--- config.mk ---
export PLATFORM = asap7
export DESIGN_NAME = pipeline_divider
export DESIGN_NICKNAME = d
export VERILOG_FILES = /design/src/rtl/pipeline_divider.sv
export SDC_FILE = /design/constraint.sdc
export NUM_CORES = 1
export LEC_CHECK = 0
export ABC_AREA = 1
export BUFFER_PORTS_ARGS = -buffer_cell BUFx2_ASAP7_75t_R
export CELL_PAD_IN_SITES_DETAIL_PLACEMENT = 2
export CELL_PAD_IN_SITES_GLOBAL_PLACEMENT = 2
export CORE_ASPECT_RATIO = 1.2
export CORE_MARGIN = 1.5
export CORE_UTILIZATION = 44
export CORNER = TC
export CTS_BUF_LIST = BUFx4_ASAP7_75t_R
export CTS_CLUSTER_SIZE = 40
export DETAILED_ROUTE_END_ITERATION = 8
export GPL_ROUTABILITY_DRIVEN = 0
export GPL_TIMING_DRIVEN = 0
export PLACE_DENSITY_LB_ADDON = 0.1
export SLEW_MARGIN = 20
export SYNTH_ARGS = -nofsm -noshare
export SYNTH_HDL_FRONTEND = slang
export SYNTH_SLANG_ARGS = --single-unit
--- constraint.sdc ---
# times in ps, capacitances in fF
create_clock -name clk -period 545 [get_ports clk]
set_input_delay 109 -clock clk [delete_from_list [all_inputs] [get_ports clk]]
set_output_delay 109 -clock clk [all_outputs]
set_load 2 [all_outputs]
--- src/rtl/pipeline_divider.sv ---
// Multi-cycle restoring divider for the EX stage: DIV/DIVU/REM/REMU with
// pipeline stall generation, one-cycle done pulse and early-out special cases.
module pipeline_divider #(
    parameter int WIDTH = 32
) (
    input  logic             clk,
    input  logic             reset,
    input  logic             start,
    input  logic [1:0]       op,
    input  logic [WIDTH-1:0] a,
    input  logic [WIDTH-1:0] b,
    input  logic             flush,
    output logic             stall_out,
    output logic             done,
    output logic [WIDTH-1:0] result
);

    localparam int CW = $clog2(WIDTH + 1);
    localparam logic [WIDTH-1:0] MOST_NEG = {1'b1, {(WIDTH-1){1'b0}}};

    typedef enum logic [1:0] {IDLE, BUSY, DONE} state_t;

    state_t           state_reg;
    logic [CW-1:0]    count_reg;
    logic [WIDTH:0]   rem_reg;
    logic [WIDTH-1:0] quo_reg;
    logic [WIDTH-1:0] div_reg;
    logic             is_rem_reg;
    logic             neg_q_reg;
    logic             neg_r_reg;
    logic             done_reg;
    logic [WIDTH-1:0] result_reg;

    // Operand decode in IDLE: op[0]=0 selects the signed variants.
    logic             is_signed;
    logic             a_neg;
    logic             b_neg;
    logic [WIDTH-1:0] a_mag;
    logic [WIDTH-1:0] b_mag;
    logic             div_zero;
    logic             overflow;
    logic [WIDTH-1:0] special_result;

    assign is_signed      = ~op[0];
    assign a_neg          = is_signed & a[WIDTH-1];
    assign b_neg          = is_signed & b[WIDTH-1];
    assign a_mag          = a_neg ? -a : a;
    assign b_mag          = b_neg ? -b : b;
    assign div_zero       = (b == '0);
    assign overflow       = is_signed && (a == MOST_NEG) && (b == '1);
    assign special_result = div_zero ? (op[1] ? a : '1) : (op[1] ? '0 : a);

    // One restoring step: shift in next dividend bit, trial-subtract divisor.
    logic [WIDTH:0]   rem_shift;
    logic [WIDTH:0]   diff;
    logic [WIDTH-1:0] q_final;
    logic [WIDTH-1:0] r_final;

    assign rem_shift = {rem_reg[WIDTH-1:0], quo_reg[WIDTH-1]};
    assign diff      = rem_shift - {1'b0, div_reg};
    assign q_final   = neg_q_reg ? -quo_reg : quo_reg;
    assign r_final   = neg_r_reg ? -rem_reg[WIDTH-1:0] : rem_reg[WIDTH-1:0];

    assign stall_out = ((state_reg == IDLE) && start && !flush) || (state_reg == BUSY);
    assign done      = done_reg;
    assign result    = result_reg;

    always_ff @(posedge clk or negedge reset) begin
        if (!reset) begin
            state_reg  <= IDLE;
            count_reg  <= '0;
            rem_reg    <= '0;
            quo_reg    <= '0;
            div_reg    <= '0;
            is_rem_reg <= 1'b0;
            neg_q_reg  <= 1'b0;
            neg_r_reg  <= 1'b0;
            done_reg   <= 1'b0;
            result_reg <= '0;
        end else if (flush) begin
            state_reg <= IDLE;
            count_reg <= '0;
            done_reg  <= 1'b0;
        end else begin
            case (state_reg)
                IDLE: begin
                    done_reg <= 1'b0;
                    if (start) begin
                        if (div_zero || overflow) begin
                            result_reg <= special_result;
                            done_reg   <= 1'b1;
                            state_reg  <= DONE;
                        end else begin
                            rem_reg    <= '0;
                            quo_reg    <= a_mag;
                            div_reg    <= b_mag;
                            is_rem_reg <= op[1];
                            neg_q_reg  <= a_neg ^ b_neg;
                            neg_r_reg  <= a_neg;
                            count_reg  <= CW'(WIDTH);
                            state_reg  <= BUSY;
                        end
                    end
                end
                BUSY: begin
                    // Final BUSY cycle applies the sign correction to the result.
                    if (count_reg == '0) begin
                        result_reg <= is_rem_reg ? r_final : q_final;
                        done_reg   <= 1'b1;
                        state_reg  <= DONE;
                    end else begin
                        if (!diff[WIDTH]) begin
                            rem_reg <= diff;
                        end else begin
                            rem_reg <= rem_shift;
                        end
                        quo_reg   <= {quo_reg[WIDTH-2:0], ~diff[WIDTH]};
                        count_reg <= count_reg - CW'(1);
                    end
                end
                DONE: begin
                    done_reg  <= 1'b0;
                    state_reg <= IDLE;
                end
                default: begin
                    done_reg  <= 1'b0;
                    state_reg <= IDLE;
                end
            endcase
        end
    end

endmodule
Yosys cells after proc, flatten, opt, wreduce, memory -nomap -nowiden
Index checks and enable logic that the tools add are counted.
{"block": "word_totals", "in_bits": 70, "register_bits": 140, "word_cells": 88, "output_inout_bits": 34}
{"block": "classes", "add_sub_neg": 6, "n_mux": 36, "reduce_logical": 17, "n_bitwise": 7, "n_eq_ne": 12}
{"op": "32-bit two-way mux", "count": 18}
{"op": "32-bit one-hot mux with 2 select lines", "count": 3}
{"op": "32-bit negation", "count": 4}
{"op": "32-bit == test, second input constant", "count": 2}
{"op": "33-bit by 32-bit subtractor with 33-bit output", "count": 1}
{"op": "32-bit logical NOT", "count": 1}
{"op": "6-bit two-way mux", "count": 4}
{"op": "6-bit one-hot mux with 2 select lines", "count": 1}
{"op": "5-bit AND reduction", "count": 2}
{"op": "3-bit inequality test, second input constant", "count": 3}
{"op": "2-bit two-way mux", "count": 4}
{"op": "4-bit AND reduction", "count": 2}
{"op": "6-bit logical NOT", "count": 1}
{"op": "2-bit inequality test, second input constant", "count": 3}
{"op": "6-bit by 1-bit subtractor with 6-bit output, second input constant", "count": 1}
{"op": "1-bit logical AND", "count": 4}
{"op": "1-bit two-way mux", "count": 4}
{"op": "2-bit by 1-bit inequality test with 1-bit output, second input constant", "count": 2}
{"op": "1-bit NOT", "count": 4}
{"op": "2-bit one-hot mux with 2 select lines", "count": 1}
{"op": "3-bit by 2-bit inequality test with 1-bit output, second input constant", "count": 1}
{"op": "3-bit nonzero test", "count": 1}
{"op": "1-bit AND", "count": 2}
{"op": "2-bit by 1-bit == test with 1-bit output, second input constant", "count": 1}
{"op": "other kinds (7)", "count": 8}

Longest topological paths before layout
{"block": "logic_depth", "depth_word": 8, "mapped_depth": 16, "depth_no_buf": 14}

Least setup slack after synthesis
No wires, ideal clock.
{"block": "synth_path", "path_kind": "input -> register", "from": "input a[5]", "to": "register result_reg[5] (netlist: result[5])", "path_buffers": 1, "arrival_ps": 373.3, "path_stages": 11, "setup_ps": 19.2, "slack_ps": 152.5, "required_ps": 525.8, "cell_sequence": "INVx1 -> NAND3x1 -> NOR2x2 -> NAND3x2 -> NOR3x2 -> NAND3x2 -> NAND2x1 -> OAI21x1 -> BUFx2 -> AND2x2 -> AO21x1"}
{"block": "synth_between", "elab_chain_len": 6, "word_cells_on_any_way": 12, "classes_between": "eq/ne: 2; mux: 6; reduce/logical: 4"}
{"item": "from (decl)", "line_no": "10", "text": "input logic [WIDTH-1:0] a,"}
{"item": "32-bit == test", "line_no": "50", "text": "assign overflow = is_signed && (a == MOST_NEG) && (b == '1);"}
{"item": "1-bit logical AND (2 in series)", "line_no": "50"}
{"item": "1-bit logical OR", "line_no": "89", "text": "if (div_zero || overflow) begin"}
{"item": "2-bit by 1-bit inequality test with 1-bit output (no line)"}
{"item": "5-bit AND reduction (no line)"}
{"item": "to (signal assigned)", "line_no": "90", "text": "result_reg <= special_result;"}
{"item": "to (signal assigned)", "line_no": "108", "text": "result_reg <= is_rem_reg ? r_final : q_final;"}
{"item": "to (decl)", "line_no": "32", "text": "logic [WIDTH-1:0] result_reg;"}
Parallel ways exist; a longest one is shown, timed or not. The select of a mux whose other input is x is not followed.
A chain may end at the register's enable or synchronous reset.

Final worst setup path
{"block": "layout_path", "from": "register state_reg[1]", "to": "output stall_out"}
{"block": "layout_between", "elab_chain_len": 4, "word_cells_on_any_way": 5, "classes_between": "eq/ne: 1; reduce/logical: 4"}
{"item": "from (decl)", "line_no": "23", "text": "state_t state_reg;"}
{"item": "from (signal assigned)", "line_no": "70", "text": "state_reg <= IDLE;"}
{"item": "from (signal assigned)", "line_no": "81", "text": "state_reg <= IDLE;"}
{"item": "from (signal assigned)", "line_no": "92", "text": "state_reg <= DONE;"}
{"item": "2-bit logical NOT", "line_no": "64", "text": "assign stall_out = ((state_reg == IDLE) && start && !flush) || (state_reg == BUSY);"}
{"item": "1-bit logical AND (2 in series)", "line_no": "64"}
{"item": "1-bit logical OR (*)", "line_no": "64"}
{"item": "to (decl)", "line_no": "13", "text": "output logic stall_out,"}
Mark *: on every way between the ends. The rest lies on a longest branch, timed or not.

==> impl_metrics.csv <==
group,metric,value,unit
outcome,status,"complete, no violations",
yosys,synth_xor_area_share,7.304,%
final_layout,nets,2281,
worst_setup_path,reg2reg_depth,13,
placement,hpwl,6040,um
routing,wirelength,7164,um
worst_setup_path,r2r_slack,107,ps
routing,m3_length,4191,um
final_layout,drive_gt1_share,24.56,%
clock_network,numCtsBuffers,17,
yosys,synth_area,227.0,sq um
worst_setup_path,r2r-start,"rem_reg[13]$_DFFE_PN0P_",
clock_network,htreeDepth,4,
floorplan,die_y,27.88,um
power_and_ir_drop,clockPowerShare,11.8,%
worst_setup_path,required,436,ps
sta,hold_violations,0,
sta,relSlewSlack,62.40,%
sta,slew_viol_final,0,
final_layout,final_cell_area,250.0,sq um
global_routing,gr-total-overflow,0,
floorplan,die_x,23.73,um
routing,viasPerCell,7.457,
yosys,ys_warn_count,1,
power_and_ir_drop,seqPwrFrac,27.6,%
floorplan,num_io_pins,104,
power_and_ir_drop,internal_power,0.8884,mW
clock_network,clock_latency,87,ps
routing,via_count,17934,
floorplan,fp.dieArea,661.7,sq um
run,drv_cap,0,
routing,drtIter0Drc,285,
floorplan,rows,91,
sta,period_minus_slack,450.4,ps
routing,drtAntennaViolNets,0,
final_layout,filler_cell_count,3689,
sta,finalSetupViolations,0,
worst_hold_path,hold_path_class,"in -> async",
floorplan,coreArea,508.2,sq um
placement,pre_cts_slack,47.91,ps
clock_network,post-cts-setup-buffers,0,
yosys,synth-async-reset-ratio,100.0,%
power_and_ir_drop,power,1.773,mW
global_routing,grt.total_usage,13.16,%
yosys,synth_fa_ha_area_share,1.882,%
worst_setup_path,cp.arrival,341,ps
power_and_ir_drop,p_switching,0.8843,mW
yosys,seq_area_frac_synth,23.38,%
yosys,synth_compound_area_share,28.13,%
routing,routed-wl-m4,394,um
sta,setup_tns,0,ps
global_routing,grt_pass1_vias,17406,
final_layout,area_growth,10.14,%
worst_setup_path,regToRegEndpoint,"rem_reg[18]$_DFFE_PN0P_",
sta,fin_ws,94.57,ps
worst_setup_path,end_kind,"output port",
placement,port_buffers,101,
sta,skew,6.554,ps
worst_setup_path,worst-setup-path-type,"reg -> out",
power_and_ir_drop,leakagePower,193.3,nW
clock_network,path_clk_slew,28,ps
clock_network,post_cts_resized,0,
routing,wl_m2,2419,um
yosys,synth_top_flop_cell,"DFFASRHQNx1",
global_routing,grt_max_degree,55,
yosys,yosysTopAreaCellShare,23.38,%
power_and_ir_drop,p_sw_share,49.88,%
placement,placed_area,246.6,sq um
sta,rsz0062_at_grt,"false",
floorplan,start_util,44.66,%
clock_network,cts_tree,"built",
power_and_ir_drop,power_frac_comb,60.6,%
yosys,avgSynthCellArea,0.1165,sq um
routing,drc,0,
power_and_ir_drop,powerDensity,7092,mW/mm^2
yosys,synth.largest_area_cell,"DFFASRHQNx1",
yosys,syn_inst,1949,
yosys,synth_area_leaders,"DFFASRHQNx1 23%, OAI21x1 12%, NAND2x1 9.3%, NOR2x1 8.7%, AOI21x1 6.3%",
clock_network,cts_hold_buf,0,
yosys,yosys.area_share.simple,30.61,%
yosys,synth-seq-cells,140,
sta,fin_crit_sh,82.65,%
yosys,synth_comb_area_leader,"simple AND/OR/NAND/NOR gates",
clock_network,clock-sinks,140,
global_routing,grt_pass1_wl,10510,um
sta,max_freq,2220,MHz
worst_setup_path,start_kind,"flop",
final_layout,antenna_cells,0,
routing,first_pass_iters,4,
routing,post_drt_wl_per_cell,2.979,um
final_layout,final_common_cell,"INVx1",
clock_network,cts-root-buf,"BUFx4",
worst_setup_path,path_max_fanout,7,
yosys,yosysUniqueCellTypes,47,
power_and_ir_drop,peakVddDrop,3.025,mV
clock_network,cts_buffer_depth,2,
routing,top_layer,"M5",
sta,max_slew.worst_pin.slew,120.3,ps
final_layout,final_cell_mix,"267 x INVx1, 241 x NAND2x1, 234 x OAI21x1",
==> final cells by class <==
cell class	instances	area, sq um	area share (%)
multi-input combinational	1445	154.2	61.67
sequential	140	53.07	21.23
inverter	273	12.12	4.847
timing repair buffer	103	8.281	3.313
buffer	90	7.567	3.027
tie	140	6.124	2.450
tap	182	5.307	2.123
clock buffer	20	2.041	0.8165
clock inverter	12	1.312	0.5249
==> worst max-delay path, cell delays in order (launching register included) <==
cell         delay [ps]
DFFASRHQNx1          96
INVx1                42
NOR2x1               22
AND3x1               44
AO21x1               25
BUFx2                22
==> metal layers <==
layer / GRT usage, % / up-vias
M7: 0 / -
M5: 2.386 / 0
M1: - / 6673
M6: 0 / 0
M2: 25.43 / 10445
M4: 2.368 / 111
M3: 32.53 / 705
==> per-stage QoR <==
step / hold slack (ps) / instances / utilization, %
global route: 14.34 / 2405 / 49.20
finish: 22.11 / 2405 / 49.20
floorplan: 65.27 / 2088 / -
global placement: 70.13 / 2371 / 48.35
CTS: 18.06 / 2405 / 49.20
detailed placement: 70.17 / 2373 / 48.54
==> power by group through the flow <==
stage	Clock (mW)	Combinational [mW]	Sequential, mW
after floorplan	0	0.881	0.470
after global placement	0	1.05	0.495
after detailed placement	0	1.07	0.497
after CTS	0.211	1.07	0.489
after global routing	0.221	1.12	0.496
final	0.209	1.07	0.489
==> cell usage after synthesis, drive strengths merged, types with 30 or more instances <==
library cell and number:
OA21 43, DFFASRHQN 140, AO21 145, INV 273, XOR2 73, BUF 90
MAJ 31, NAND2 248, AND3 52, NOR2 235, AOI21 122, NAND3 30
AND2 111, XNOR2 30, OAI21 234
==> worst max-delay path by stage <==
| stage | startpoint | cells past startpoint | to | slack [ps] |
|---|---|---|---|---|
| 3_3_place_gp | a[27] | 12 | result[9]$_DFFE_PN0P_ | 56 |
| 3_5_place_dp | a[26] | 12 | result[9]$_DFFE_PN0P_ | 48 |
| 5_1_grt | state_reg[1]$_DFFE_PN0P_ | 5 | stall_out | 72 |
| 2_1_floorplan | a[5] | 11 | result[5]$_DFFE_PN0P_ | 152 |
| 6_report | state_reg[1]$_DFFE_PN0P_ | 5 | stall_out | 95 |
| 4_1_cts | state_reg[1]$_DFFE_PN0P_ | 5 | stall_out | 85 |
==> logic make-up (layout without fill, tap and decap cells) <==
group	Yosys count	after routing
flops	140	140
other cells	1	140
buf+inv	363	498
xor+xnor	103	103
compound gates	580	580
fa+ha+maj	32	32
simple gates	730	730
(Power assumes the default switching activity.)
